<file path="config.mk">
export PLATFORM = asap7
export DESIGN_NAME = keypad_digit_entry
export DESIGN_NICKNAME = d
export VERILOG_FILES = /design/src/rtl/keypad_digit_entry.sv
export SDC_FILE = /design/constraint.sdc
export NUM_CORES = 1
export LEC_CHECK = 0
export ABC_AREA = 0
export BUFFER_PORTS_ARGS = -buffer_cell BUFx2_ASAP7_75t_R
export CORE_AREA = 0.5 0.5 12.3 12.5
export CORNER = TC
export DETAILED_ROUTE_END_ITERATION = 12
export DIE_AREA = 0 0 12.8 13
export PLACE_DENSITY_LB_ADDON = 0.05
export SKIP_LAST_GASP = 1
export SLEW_MARGIN = 0
export SYNTH_ARGS = -nofsm -noshare
export SYNTH_HDL_FRONTEND = slang
export SYNTH_SLANG_ARGS = --single-unit
</file>
<file path="constraint.sdc">
# times in ps, capacitances in fF
create_clock -name clk -period 520 [get_ports clk]
set_input_delay 52 -clock clk [delete_from_list [all_inputs] [get_ports clk]]
set_output_delay 52 -clock clk [all_outputs]
set_load 5 [all_outputs]
</file>
<file path="src/rtl/keypad_digit_entry.sv">
// Debounced 16-bit one-hot keypad to BCD entry buffer; ENTER hands the number out on a valid/ready port.
// Action lands DEBOUNCE_CYC+1 edges after the code reaches the sample reg; a stalled output blocks ENTER. Optional KEY_REPEAT_EN.
module keypad_digit_entry #(
  parameter int DIGITS       = 4,
  parameter int DEBOUNCE_CYC = 16,
  parameter int TRIES_W      = 8,
  parameter int MAX_TRIES    = 255,
  parameter int REPEAT_DLY   = 1000,
  parameter int REPEAT_PER   = 200
) (
  input  logic                          clk,
  input  logic                          rst_n,
  input  logic [15:0]                   onehot,
  output logic [4*DIGITS-1:0]           entry_bcd,
  output logic [$clog2(DIGITS+1)-1:0]   digit_cnt,
  output logic                          out_valid,
  input  logic                          out_ready,
  output logic [4*DIGITS-1:0]           out_value,
  output logic [TRIES_W-1:0]            tries_out,
  output logic                          locked,
  output logic                          err_multi
);

  localparam int ENTRY_W = 4 * DIGITS;
  localparam int CNTW    = $clog2(DIGITS + 1);
  localparam int CW      = $clog2(DEBOUNCE_CYC + 1);

  typedef enum logic [1:0] {K_NONE, K_DIGIT, K_ENTER, K_CLEAR} kind_t;
  typedef struct packed {
    kind_t      kind;
    logic [3:0] digit;
  } key_t;

  typedef enum logic [1:0] {S_IDLE, S_DEBOUNCE, S_HELD} state_t;

  function automatic key_t decode(input logic [15:0] c);
    key_t k;
    k.kind  = K_NONE;
    k.digit = 4'd0;
    case (c)
      16'h0008: begin k.kind = K_DIGIT; k.digit = 4'd0; end
      16'h0080: begin k.kind = K_DIGIT; k.digit = 4'd1; end
      16'h0040: begin k.kind = K_DIGIT; k.digit = 4'd2; end
      16'h0020: begin k.kind = K_DIGIT; k.digit = 4'd3; end
      16'h0800: begin k.kind = K_DIGIT; k.digit = 4'd4; end
      16'h0400: begin k.kind = K_DIGIT; k.digit = 4'd5; end
      16'h0200: begin k.kind = K_DIGIT; k.digit = 4'd6; end
      16'h8000: begin k.kind = K_DIGIT; k.digit = 4'd7; end
      16'h4000: begin k.kind = K_DIGIT; k.digit = 4'd8; end
      16'h2000: begin k.kind = K_DIGIT; k.digit = 4'd9; end
      16'h0001: k.kind = K_ENTER;
      16'h0010: k.kind = K_CLEAR;
      default:  k.kind = K_NONE;
    endcase
    return k;
  endfunction

  logic [15:0]   samp;
  state_t        state;
  logic [CW-1:0] cnt;
  key_t          held;
  key_t          cur;
  logic          same;
  logic          multi;
  logic          db_fire;
  logic          fire;
  logic          enter_ok;

  always_ff @(posedge clk or negedge rst_n) begin
    if (!rst_n) samp <= '0;
    else        samp <= onehot;
  end

  always_comb begin
    cur     = decode(samp);
    same    = (cur.kind != K_NONE) && (cur == held);
    multi   = ($countones(samp) > 1);
    db_fire = (state == S_DEBOUNCE) && same && (cnt == CW'(DEBOUNCE_CYC));
  end

  // In HELD, cnt is reused as the release counter.
  always_ff @(posedge clk or negedge rst_n) begin
    if (!rst_n) begin
      state <= S_IDLE;
      cnt   <= '0;
      held  <= '0;
    end else begin
      case (state)
        S_IDLE: begin
          if (cur.kind != K_NONE) begin
            state <= S_DEBOUNCE;
            cnt   <= CW'(1);
            held  <= cur;
          end
        end
        S_DEBOUNCE: begin
          if (cur.kind == K_NONE) begin
            state <= S_IDLE;
            cnt   <= '0;
          end else if (!same) begin
            held <= cur;
            cnt  <= CW'(1);
          end else if (cnt == CW'(DEBOUNCE_CYC)) begin
            state <= S_HELD;
            cnt   <= '0;
          end else begin
            cnt <= cnt + CW'(1);
          end
        end
        S_HELD: begin
          if (same) begin
            cnt <= '0;
          end else if (cnt == CW'(DEBOUNCE_CYC - 1)) begin
            state <= S_IDLE;
            cnt   <= '0;
          end else begin
            cnt <= cnt + CW'(1);
          end
        end
        default: begin
          state <= S_IDLE;
          cnt   <= '0;
        end
      endcase
    end
  end

`ifdef KEY_REPEAT_EN
  localparam int RPT_MAX = (REPEAT_DLY > REPEAT_PER) ? REPEAT_DLY : REPEAT_PER;
  localparam int RW      = $clog2(RPT_MAX + 1);

  logic [RW-1:0] rpt_cnt;
  logic [RW-1:0] rpt_lim;
  logic          rpt_first;
  logic          rpt_fire;

  always_comb begin
    rpt_lim  = rpt_first ? RW'(REPEAT_DLY - 1) : RW'(REPEAT_PER - 1);
    rpt_fire = (state == S_HELD) && same && (held.kind == K_DIGIT) && (rpt_cnt == rpt_lim);
  end

  always_ff @(posedge clk or negedge rst_n) begin
    if (!rst_n) begin
      rpt_cnt   <= '0;
      rpt_first <= 1'b1;
    end else if (state != S_HELD || !same) begin
      rpt_cnt   <= '0;
      rpt_first <= 1'b1;
    end else if (rpt_fire) begin
      rpt_cnt   <= '0;
      rpt_first <= 1'b0;
    end else begin
      rpt_cnt <= rpt_cnt + RW'(1);
    end
  end

  assign fire = db_fire | rpt_fire;
`else
  logic unused_repeat_cfg;
  assign unused_repeat_cfg = ^{REPEAT_DLY[0], REPEAT_PER[0]};
  assign fire = db_fire;
`endif

  assign locked   = (tries_out == TRIES_W'(MAX_TRIES));
  assign enter_ok = !locked && (digit_cnt != '0) && (!out_valid || out_ready);

  always_ff @(posedge clk or negedge rst_n) begin
    if (!rst_n) begin
      entry_bcd <= '0;
      digit_cnt <= '0;
      out_valid <= 1'b0;
      out_value <= '0;
      tries_out <= '0;
      err_multi <= 1'b0;
    end else begin
      err_multi <= multi;
      if (out_valid && out_ready) out_valid <= 1'b0;
      if (fire) begin
        case (held.kind)
          K_DIGIT: begin
            if (!locked && digit_cnt != CNTW'(DIGITS)) begin
              entry_bcd <= (entry_bcd << 4) | ENTRY_W'(held.digit);
              digit_cnt <= digit_cnt + CNTW'(1);
            end
          end
          K_CLEAR: begin
            entry_bcd <= '0;
            digit_cnt <= '0;
          end
          K_ENTER: begin
            // An accepted ENTER in the transfer cycle keeps out_valid high.
            if (enter_ok) begin
              out_value <= entry_bcd;
              out_valid <= 1'b1;
              entry_bcd <= '0;
              digit_cnt <= '0;
              if (tries_out != TRIES_W'(MAX_TRIES)) tries_out <= tries_out + TRIES_W'(1);
            end
          end
          default: ;
        endcase
      end
    end
  end

endmodule

</file>
# [Word level (Yosys, flattened, before mapping)]
# Cells that the tools add are included.
[word_totals] reg_bits=74 out_inout_bits=46 wordCells=115
[classes] magnitude_cmp=1 n_eq_ne=32 n_mux=30 add_sub_neg=18 n_reduce_logical=22 bitwise=1
[ops] op="$pmux W16 S3" n=1
[ops] op="$pmux W4 S9" n=1
[ops] op="$mux W16" n=2
[ops] op="$mux W5" n=6
[ops] op="$mux W6" n=3
[ops] op="$add A1 B1 Y2" n=8
[ops] op="$eq A16 B1 Y1 const B" n=1
[ops] op="$eq A16 B10 Y1 const B" n=1
[ops] op="$eq A16 B11 Y1 const B" n=1
[ops] op="$eq A16 B12 Y1 const B" n=1
[ops] op="$eq A16 B14 Y1 const B" n=1
[ops] op="$eq A16 B15 Y1 const B" n=1
[ops] op="$eq A16 B16 Y1 const B" n=1
[ops] op="$eq A16 B4 Y1 const B" n=1
[ops] op="$eq A16 B5 Y1 const B" n=1
[ops] op="$eq A16 B6 Y1 const B" n=1
[ops] op="$eq A16 B7 Y1 const B" n=1
[ops] op="$eq A16 B8 Y1 const B" n=1
[ops] op="$or A16 B4 Y16" n=1
[ops] op="$pmux W5 S3" n=1
[ops] op="$ne A2 B2 Y1 const B" n=7
[ops] op="$add A2 B2 Y3" n=4
[ops] op="$mux W2" n=6
[ops] op="$pmux W2 S3" n=2
[ops] op="other kinds (30)" n=50

# [Logic depth before layout (Yosys ltp)]
# Gate-level depths: netlist (run 1).
[depth] word_depth=8 ltp_mapped=11 ltp_nobuf=8

# [Worst setup path after synthesis (run 1)]
# No wires, ideal clock.
[synth_timing] path_kind="register to register" start="register samp[13]" end="register tries_out[6]" path_stages_with_launch=10 setup_ps=28.0 slack_ps=79.0 t_arrival_ps=413.0 required_ps=492.0 cell_sequence="DFFASRHQNx1 AND4x2 AND4x1 AO32x1 XNOR2x2 OR4x1 OR5x2 BUFx6f OR4x1 XNOR2x1"
[synth_via] elab_chain_len=8
[synth_rtl] element="from (decl)" line_no="58" text="logic [15:0] samp;"
[synth_rtl] element="from (signal assigned)" line_no="71" text="else samp <= onehot;"
[synth_rtl] element="$eq A16 B14 Y1 (tied with other cells)" line_no="40" text="case (c)"
[synth_rtl] element="$reduce_or A10 Y1 (no line)"
[synth_rtl] element="$pmux W2 S3" line_no="40"
[synth_rtl] element="$eq A6 B6 Y1 or $reduce_bool A2 Y1 (tied branches)" line_no="76" text="same = (cur.kind != K_NONE) && (cur == held);"
[synth_rtl] element="$logic_and A1 B1 Y1 *" line_no="76"
[synth_rtl] element="$logic_and A1 B1 Y1 * (2 in series)" line_no="78" text="db_fire = (state == S_DEBOUNCE) && same && (cnt == CW'(DEBOUNCE_CYC));"
[synth_rtl] element="$reduce_and A4 Y1 (no line) *"
[synth_rtl] element="to (signal assigned)" line_no="197" text="if (tries_out != TRIES_W'(MAX_TRIES)) tries_out <= tries_out + TRIES_W'(1);"
[synth_rtl] element="to (decl)" line_no="19" text="output logic [TRIES_W-1:0] tries_out,"
# Mark *: on every way between the ends. The rest lies on a longest branch, timed or not.
# A chain may end at the register's enable or synchronous reset.

# [Final worst setup path (run 1)]
[layout_timing] start="register samp[6]" end="register tries_out[0]"
# The elaborated chain is that of the path after synthesis.

==> metrics.md, run 1 <==
| Metric | Value |
|---|---|
| Status | `finished, final reports clean` |
| Post-route cell area | `73.9 sq um` |
| FP Rows | `44` |
| # nets final | `611` |
| Area leader, netlist | `DFFASRHQNx1` |
| Synth top area cells | `DFFASRHQNx1, OA21x2, INVx1` |
| First-pass detailed-route iteration total | `3` |
| Via density | `6.31` |
| Slew Limit Fails | `0` |
| Minimum clock period | `467 ps` |
| Height of the die | `13 microns` |
| Commonest non-fill, non-tap cell in the layout | `BUFx2` |
| Final setup viols | `0` |
| Initial Util | `43.6%` |
| Post CTS Setup Buffer Count | `0` |
| ANT nets after route | `0` |
| Die area | `166 sq um` |
| Final setup skew | `4.03 ps` |
| Cts bufs inserted | `9` |
| CTS Hold Bufs | `16` |
| Via count | `4,294` |
| Post-Syn Area | `60.7 sq um` |
| Clock Tree Buf Depth | `2` |
| Ant. Diodes | `0` |
| Setup Crit Path Kind | `register to register` |
| Final period util | `89.9%` |
| Async S/R FF share, synth | `100%` |
| Fill cells | `749` |
| Layout area overhead | `21.7%` |
| Worst setup SP type | `register` |
| Data arrival, critical path | `513 ps` |
| Die width | `12.8 microns` |
| Residual DRC count | `0` |
| Wire per inst | `1.63 microns` |
| Max stage delay on crit path | `84 ps` |
| Most frequent CP cell | `XNOR2x2` |
| Avg Inst Size Synth | `0.144 sq um` |
| MaxCap Viol Count | `0` |
| Post-CTS Resized | `0` |
| RSZ-0062 raised after global routing | `false` |
| Vias in the first global route | `3,936` |
| Commonest cells after routing, fill and taps aside | `BUFx2, DFFASRHQNx1, TIEHIx1` |
| RePlAce Congestion | `0.518` |
| Setup_tns | `0 ps` |
| Total grt overflow | `0` |
| Clock sink count | `74` |
| Worst slew pin tran | `210 ps` |
| Port-buffer cells | `64` |
| Largest net degree at the start of global routing | `50` |
| Ys flop type | `DFFASRHQNx1` |
| HP Class | `input port to register` |
| First-pass GRT wire length | `1800 microns` |
| Detailed Route Iter0 Violations | `82` |
| Synth warnings | `1` |
| Sequential share of the synthesized area | `46.2%` |
| Cells after Synth | `422` |
| Fmax | `2140 MHz` |
| Slew headroom | `34.2%` |
| Slowest-stage cell, CP | `DFFASRHQNx1` |
| Core Util, Final | `53.1%` |
| Placed Area | `70.1 sq um` |
| Maximum vdd drop | `1460 uV` |
| Worst-path maximum fanout | `18` |
| Hold Fails Final Rpt | `0` |
| Crit path required time | `566 ps` |
| Top delay family on crit path | `simple AND/OR/NAND/NOR gates` |
| CP cell instances | `AND4x2, AND5x1, OA21x2, XNOR2x2, OR4x1, OR5x2, NOR2x2, XNOR2x2` |
| Hpwl dp | `805 microns` |
| Leak | `62.7 nW` |
| Top cell type's share of synthesized area | `46.2%` |
| Top Ports | `65` |
| Worst skew pair latency | `64 ps` |
| Synth Register Bits | `74` |
| Final WL | `1110 microns` |
| Reg clk slew, reported paths | `23 ps` |
| Buf/Inv on CP | `0` |
| Power per cell area | `3640 nW/um^2` |
| Share of cells above drive strength 1 | `36.8%` |
| Critical path endpoint category | `register` |
| CTS tree | `built` |
| Synth unique cells | `38` |
| Core area | `139 sq um` |
| Root Buffer | `BUFx4` |
| H-tree depth | `3` |
| Total global-route track usage | `8.58%` |
[per-layer routing]
metal	track usage, %	share of wire [%]	routed length (microns)
M7	0	0	0
M6	0	0	0
M5	3.12	3.1	34
M4	2.02	5.8	64
M3	18.4	53	589
M2	18.1	38	418
[sequential cells by signal, indices dropped and copies added, names as in the netlist]
name	flops
samp	16
state	2
tries_out	8
cnt	5
err_multi	1
out_valid	1
digit_cnt	3
entry_bcd	16
out_value	16
held	6
[cells in the mapped netlist (9+ instances only)]
cell type    instances
AOI21x1             25
XNOR2x2             15
INVx1               73
OR3x1               25
AO21x1              28
AND5x1               9
AND4x1              11
AND2x2              24
BUFx2               11
OA21x2              33
AND3x1              10
DFFASRHQNx1         74
[kinds of logic after synthesis]
kind of cell             after synthesis  share of synthesized area [%]
XOR/XNOR                              27                           7.23
AND/OR/NAND/NOR                      121                           19.0
AO/OA/AOI/OAI                        101                           17.4
adder cells (fa/ha/maj)                7                           2.11
other                                  1                         0.0720
flip-flops                            74                           46.2
buffers and inverters                 91                           8.07
[where the power goes]
group	switching, W	internal [W]
Sequential	0.00000329	0.000119
Combinational	0.0000162	0.0000126
Clock	0.0000597	0.0000578
Total	0.0000792	0.000190
[final cells by class]
cell class	count	area, sq um	area share [%]
clock buffer	13	1.57	2.13
timing repair buffer	99	7.33	9.92
multi-input combinational	256	27.7	37.5
sequential	74	28.1	37.9
inverter	73	3.19	4.32
tap	88	2.57	3.47
tie	74	3.24	4.38
clock inverter	3	0.233	0.316
[path summary, 6_finish.rpt]
path                            slack, ps                   endpoint                 startpoint  cells after the start
worst max-delay path                   53   tries_out[0]$_DFFE_PN0P_          samp[6]$_DFF_PN0_                      8
worst min-delay path                    4          samp[2]$_DFF_PN0_                  onehot[2]                      2
worst max register to register         53   tries_out[0]$_DFFE_PN0P_          samp[6]$_DFF_PN0_                      8
worst min register to register         63  out_value[15]$_DFFE_PN0P_  entry_bcd[15]$_DFFE_PN0P_                      1
max in group asynchronous             367        held[1]$_DFFE_PN0P_                      rst_n                      2
min in group asynchronous              26         cnt[2]$_DFFE_PN0P_                      rst_n                      1
[metrics by stage]
step                hold WS, ps  power (W)  worst slack, ps  instances
floorplan                  30.8   0.000144             79.0        495
global placement           57.3   0.000151             58.5        637
detailed placement         57.5   0.000152             55.2        637
CTS                       0.808   0.000270             54.9        669
global route             0.0979   0.000279             41.1        680
finish                     3.97   0.000269             52.6        680
Power figures use the tool's default switching activity.
==> run 2, diff against run 1 <==
- CTS_BUF_LIST: unset -> BUFx2_ASAP7_75t_R BUFx4_ASAP7_75t_R BUFx8_ASAP7_75t_R
==> run 2 against run 1 <==
Sequential cell count stayed put. Combinational power hardly changed. Fmax hardly changed. Critical path type unchanged. First-iteration DRC count stayed put. Clock skew barely moved.
==> metrics.md, run 2 (synthesis gave the netlist of run 1 again) <==
| Metric | Value |
|---|---|
| Status | `finished, final reports clean` |
| Fill cells | `751 (+0.27%)` |
| Hpwl dp | `805 microns (unchanged)` |
| Commonest non-fill, non-tap cell in the layout | `BUFx2` |
| Root Buffer | `BUFx4` |
| Slew headroom | `34.1% (-0.14 points)` |
| Power per cell area | `3450 nW/um^2 (-5.2%)` |
| Layout area overhead | `21.2%` |
| Top Registers | `entry_bcd x16, out_value x16, samp x16` |
| Maximum vdd drop | `1050 uV (-28%)` |
| Residual DRC count | `0 (unchanged)` |
| H-tree depth | `3 (unchanged)` |
| ANT nets after route | `0 (unchanged)` |
| Via count | `4,306 (+0.28%)` |
| Share of cells above drive strength 1 | `36.8% (unchanged)` |
| Data arrival, critical path | `513 ps (about the same)` |
| Final WL | `1110 microns (about the same)` |
| MaxCap Viol Count | `0 (unchanged)` |
| Post-CTS Resized | `0 (unchanged)` |
| Slew Limit Fails | `0 (unchanged)` |
| Height of the die | `13 microns (unchanged)` |
| Worst-path maximum fanout | `18 (unchanged)` |
| Clock Tree Buf Depth | `2 (unchanged)` |
| Final period util | `89.9% (about the same)` |
| RSZ-0062 raised after global routing | `false` |
| Final worst slack | `52.6 ps (-0.0174 ps)` |
| Total global-route track usage | `8.58% (unchanged)` |
| Register area | `28.1 sq um (unchanged)` |
| Die width | `12.8 microns (unchanged)` |
| Post CTS Setup Buffer Count | `0 (unchanged)` |
| Placed Area | `70.1 sq um (unchanged)` |
| HP Class | `input port to register` |
| Total grt overflow | `0 (unchanged)` |
| Critical path endpoint category | `register` |
| Minimum clock period | `467 ps (+0.0174 ps)` |
| Die area | `166 sq um (unchanged)` |
| First-pass detailed-route iteration total | `3 (unchanged)` |
| Area of the multi-input gates | `27.7 sq um (unchanged)` |
| Clock sink count | `74 (unchanged)` |
| Port-buffer cells | `64 (unchanged)` |
| RePlAce Congestion | `0.518 (unchanged)` |
| Worst skew pair latency | `64 ps (about the same)` |
| Fmax | `2140 MHz (about the same)` |
| Commonest cells after routing, fill and taps aside | `BUFx2, DFFASRHQNx1, TIEHIx1` |
| Wire per inst | `1.63 microns (about the same)` |
| Reg clk slew, reported paths | `23 ps (about the same)` |
| Top Ports | `65 (unchanged)` |
| Pre-CTS setup slack | `55.2 ps (unchanged)` |
| Detailed Route Iter0 Violations | `82 (unchanged)` |
| Setup_tns | `0 ps (unchanged)` |
| First-pass GRT wire length | `1800 microns (unchanged)` |
| Largest net degree at the start of global routing | `50 (unchanged)` |
| Initial Util | `43.6% (unchanged)` |
| Ant. Diodes | `0 (unchanged)` |
| WHS | `3.84 ps (-0.136 ps)` |
| Vias in the first global route | `3,936 (unchanged)` |
| # nets final | `611 (unchanged)` |
| Setup Crit Path Kind | `register to register` |
| Leak | `62.2 nW (-0.82%)` |
| Core area | `139 sq um (unchanged)` |
| Final setup viols | `0 (unchanged)` |
| Post-route cell area | `73.6 sq um (-0.39%)` |
| Worst setup SP type | `register` |
| Crit path required time | `566 ps (about the same)` |
| FP Rows | `44 (unchanged)` |
| Hold Fails Final Rpt | `0 (unchanged)` |
| Via density | `6.33 (+0.28%)` |
| Cts bufs inserted | `9 (unchanged)` |
| CTS Hold Bufs | `16 (unchanged)` |
| CTS tree | `built` |
| Worst slew pin tran | `211 ps (+0.443 ps)` |
| Final setup skew | `4.05 ps (+0.0114 ps)` |
[run 2: per-stage QoR]
step           power [W]  cells  util, %
6_report        0.000254    680     52.9
5_1_grt         0.000264    680     52.9
4_1_cts         0.000255    669     52.3
3_5_place_dp    0.000152    637     50.4
3_3_place_gp    0.000151    637     50.4
2_1_floorplan   0.000144    495        -
[run 2: path summary, 6_finish.rpt]
kind / slack, ps / depth (start not counted) / startpoint / endpoint
hold / removal: 4 / 2 / onehot[2] / samp[2]$_DFF_PN0_
max in group asynchronous: 367 / 2 / rst_n / held[1]$_DFFE_PN0P_
min in group asynchronous: 26 / 1 / rst_n / cnt[2]$_DFFE_PN0P_
hold reg to reg: 63 / 1 / entry_bcd[15]$_DFFE_PN0P_ / out_value[15]$_DFFE_PN0P_
setup reg to reg: 53 / 8 / samp[6]$_DFF_PN0_ / tries_out[0]$_DFFE_PN0P_
setup / recovery: 53 / 8 / samp[6]$_DFF_PN0_ / tries_out[0]$_DFFE_PN0P_
[run 2: routing by layer]
layer  wire length [microns]  up-vias  GRT usage (%)  share of wire [%]
M5                        34        0           3.12                3.1
M7                         0        -              0                  0
M1                         -     1653              -                  -
M4                        64       45           2.02                5.8
M3                       590      182           18.4                 53
M2                       418     2426           18.1                 38
M6                         0        0              0                  0
[run 2: worst max-delay path, stage by stage (launching register included)]
cell and delay [ps]:
DFFASRHQNx1 84, AND4x2 54, AND5x1 46, OA21x2 29, XNOR2x2 36, OR4x1 37, OR5x2 71, NOR2x2 46
XNOR2x2 42
[run 2: final cells by class]
type	count	area share, %
tie cells	74	4.40
multi-input cells	256	37.7
clock inverters	5	0.475
repair buffers	99	9.96
flip-flops and latches	74	38.1
well taps	88	3.49
clock buffers	11	1.58
inverters	73	4.34
[run 2: power by group]
part | total (W) | switching, W | internal, W | leakage [nW]
Combinational | 0.0000289 | 0.0000162 | 0.0000126 | 47.8
Clock | 0.000103 | 0.0000598 | 0.0000428 | 1.74
Sequential | 0.000123 | 0.00000329 | 0.000119 | 12.7
Total | 0.000254 | 0.0000793 | 0.000175 | 62.2
==> run 3, diff against run 2 <==
- GPL_TIMING_DRIVEN: unset -> 0
- clock period: 520 -> 473 ps (I/O delays scaled with it)
==> run 3 against run 2 <==
First-iteration DRC count increased by 29%. Sequential power increased by 9%. Critical endpoint is now tries_out[6]$_DFFE_PN0P_. Largest power group unchanged. Sequential cell count unchanged. Clock power increased by 13%. Combinational power increased by 28%. Hold slack improved by 4.4 ps.
==> metrics.md, run 3 (synthesis gave the netlist of run 1 again) <==
| Metric | Value |
|---|---|
| Final period util | `97.4% (+7.5 points)` |
| HP Class | `input port to async pin` |
| Commonest cells after routing, fill and taps aside | `BUFx2, DFFASRHQNx1, TIEHIx1` |
| Setup Crit Path Kind | `register to register` |
| First-pass detailed-route iteration total | `3 (unchanged)` |
| Worst setup SP type | `register` |
| CP startpoint | `samp[12]$_DFF_PN0_` |
| Critical path endpoint category | `register` |
| Fmax | `2170 MHz (+1.5%)` |
| First-pass GRT wire length | `1890 microns (+4.8%)` |
| Total grt overflow | `0 (unchanged)` |
| Clock power frac | `40.5% (about the same)` |
| Setup_tns | `0 ps (unchanged)` |
| Hpwl dp | `867 microns (+7.7%)` |
| Maximum vdd drop | `1210 uV (+15%)` |
| Reg power frac | `46.7% (-1.6 points)` |
| Fill cells | `773 (+2.9%)` |
| Minimum clock period | `461 ps (-6.71 ps)` |
| Final setup skew | `3.79 ps (-0.258 ps)` |
| Worst skew pair latency | `64 ps (about the same)` |
| Ant. Diodes | `0 (unchanged)` |
| MaxCap Viol Count | `0 (unchanged)` |
| Clock Tree Buf Depth | `2 (unchanged)` |
| Port-buffer cells | `64 (unchanged)` |
| Power per cell area | `3750 nW/um^2 (+8.7%)` |
| Top Registers | `entry_bcd x16, out_value x16, samp x16` |
| Residual DRC count | `0 (unchanged)` |
| Crit path required time | `519 ps (-47 ps)` |
| Slew headroom | `66.5% (+32 points)` |
| Clock sink count | `74 (unchanged)` |
| Final setup viols | `0 (unchanged)` |
| FP Rows | `44 (unchanged)` |
| Cts bufs inserted | `9 (unchanged)` |
| Slew Limit Fails | `0 (unchanged)` |
| Commonest non-fill, non-tap cell in the layout | `BUFx2` |
| Final WL | `1150 microns (+3.9%)` |
| Top Ports | `65 (unchanged)` |
| H-tree depth | `3 (unchanged)` |
| Layout area overhead | `26.2%` |
| CTS tree | `built` |
| Total global-route track usage | `8.96% (+0.38 points)` |
| Data arrival, critical path | `507 ps (-7 ps)` |
| Status | `finished, final reports clean` |
| Vias in the first global route | `4,273 (+8.6%)` |
| Worst slew pin tran | `107 ps (-104 ps)` |
| RSZ-0062 raised after global routing | `false` |
| Detailed Route Iter0 Violations | `106 (+29%)` |
| Pre-CTS setup slack | `5.91 ps (-49.3 ps)` |
| Share of cells above drive strength 1 | `39.7% (+2.9 points)` |
| Hold Fails Final Rpt | `0 (unchanged)` |
| RePlAce Congestion | `0.524 (+1.1%)` |
| Logic pwr share | `12.8% (+1.4 points)` |
| Via count | `4,428 (+2.8%)` |
| Core area | `139 sq um (unchanged)` |
| Worst-path maximum fanout | `10 (-8)` |
| Die area | `166 sq um (unchanged)` |
| Largest net degree at the start of global routing | `30 (-40%)` |
| Initial Util | `43.6% (unchanged)` |
| Reg clk slew, reported paths | `23 ps (about the same)` |
| Final worst slack | `12.3 ps (-40.3 ps)` |
| Switching pwr | `0.0000893 W (+13%)` |
| Height of the die | `13 microns (unchanged)` |
| Switching Fraction | `31.1% (-0.12 points)` |
| Wire per inst | `1.63 microns (-0.23%)` |
| Die width | `12.8 microns (unchanged)` |
| Root Buffer | `BUFx4` |
| # nets final | `639 (+4.6%)` |
| Worst r2r src | `samp[12]$_DFF_PN0_` |
| Internal cell power | `0.000198 W (+13%)` |
| Via density | `6.25 (-1.2%)` |
| ANT nets after route | `0 (unchanged)` |
| Leak | `67.0 nW (+7.6%)` |
## run 3: repair_timing
action                                 in CTS  in global routing
setup endpoints to repair                   0                 11
gates resized for setup                     0                  0
setup buffers                               0                 11
hold buffers                               33                  0
endpoints found under the hold margin      38                  0
## run 3: critical path: stages, from the launching register on
cell and delay [ps]:
DFFASRHQNx1 78, AND4x2 54, AND4x1 33, AO32x1 36, XNOR2x2 39, OR4x1 41, OR5x2 68, BUFx6f 31
OR4x1 43, XNOR2x1 14
## run 3: stage by stage
stage          power [W]  hold slack (ps)  std cells  utilization (%)  area (sq um)
3_3_place_gp    0.000167             52.7        647             51.1          71.2
5_1_grt         0.000298             7.80        708             55.0          76.6
4_1_cts         0.000288             8.56        698             54.4          75.8
3_5_place_dp    0.000169             52.8        649             51.6          71.8
2_1_floorplan   0.000159             26.1        495                -          63.9
6_report        0.000287             8.19        708             55.0          76.6
## run 3: area by class of cell
class	instances	area (sq um)	share of cell area (%)
buffer	17	1.62	2.11
sequential	74	28.1	36.6
tie	74	3.24	4.22
multi-input combinational	256	27.7	36.2
tap	88	2.57	3.35
clock inverter	4	0.321	0.419
clock buffer	12	1.24	1.62
inverter	73	3.19	4.17
timing repair buffer	110	8.68	11.3
## run 3: worst paths after layout
kind                                             end  slack [ps]  depth (start not counted)
setup / recovery            tries_out[6]$_DFFE_PN0P_          12                          9
hold / removal                    cnt[1]$_DFFE_PN0P_           8                          2
setup reg to reg            tries_out[6]$_DFFE_PN0P_          12                          9
hold reg to reg            out_value[13]$_DFFE_PN0P_          61                          1
max in group asynchronous  out_value[13]$_DFFE_PN0P_         358                          4
min in group clk                 out_valid$_DFF_PN0_          12                          3
## run 3: routing by layer
layer	track usage [%]	routed length, microns	vias up
M1	-	-	1708
M2	18.5	432	2483
M3	19.7	621	190
M4	2.31	62	47
M5	2.89	34	0
M6	0	0	0
M7	0	0	-
## run 3: power groups by stage
stage          combinational [W]  clock [W]  sequential (W)
2_1_floorplan          0.0000203          0        0.000138
3_3_place_gp           0.0000276          0        0.000139
3_5_place_dp           0.0000297          0        0.000139
4_1_cts                0.0000341   0.000119        0.000135
5_1_grt                0.0000395   0.000125        0.000134
6_report               0.0000369   0.000116        0.000134
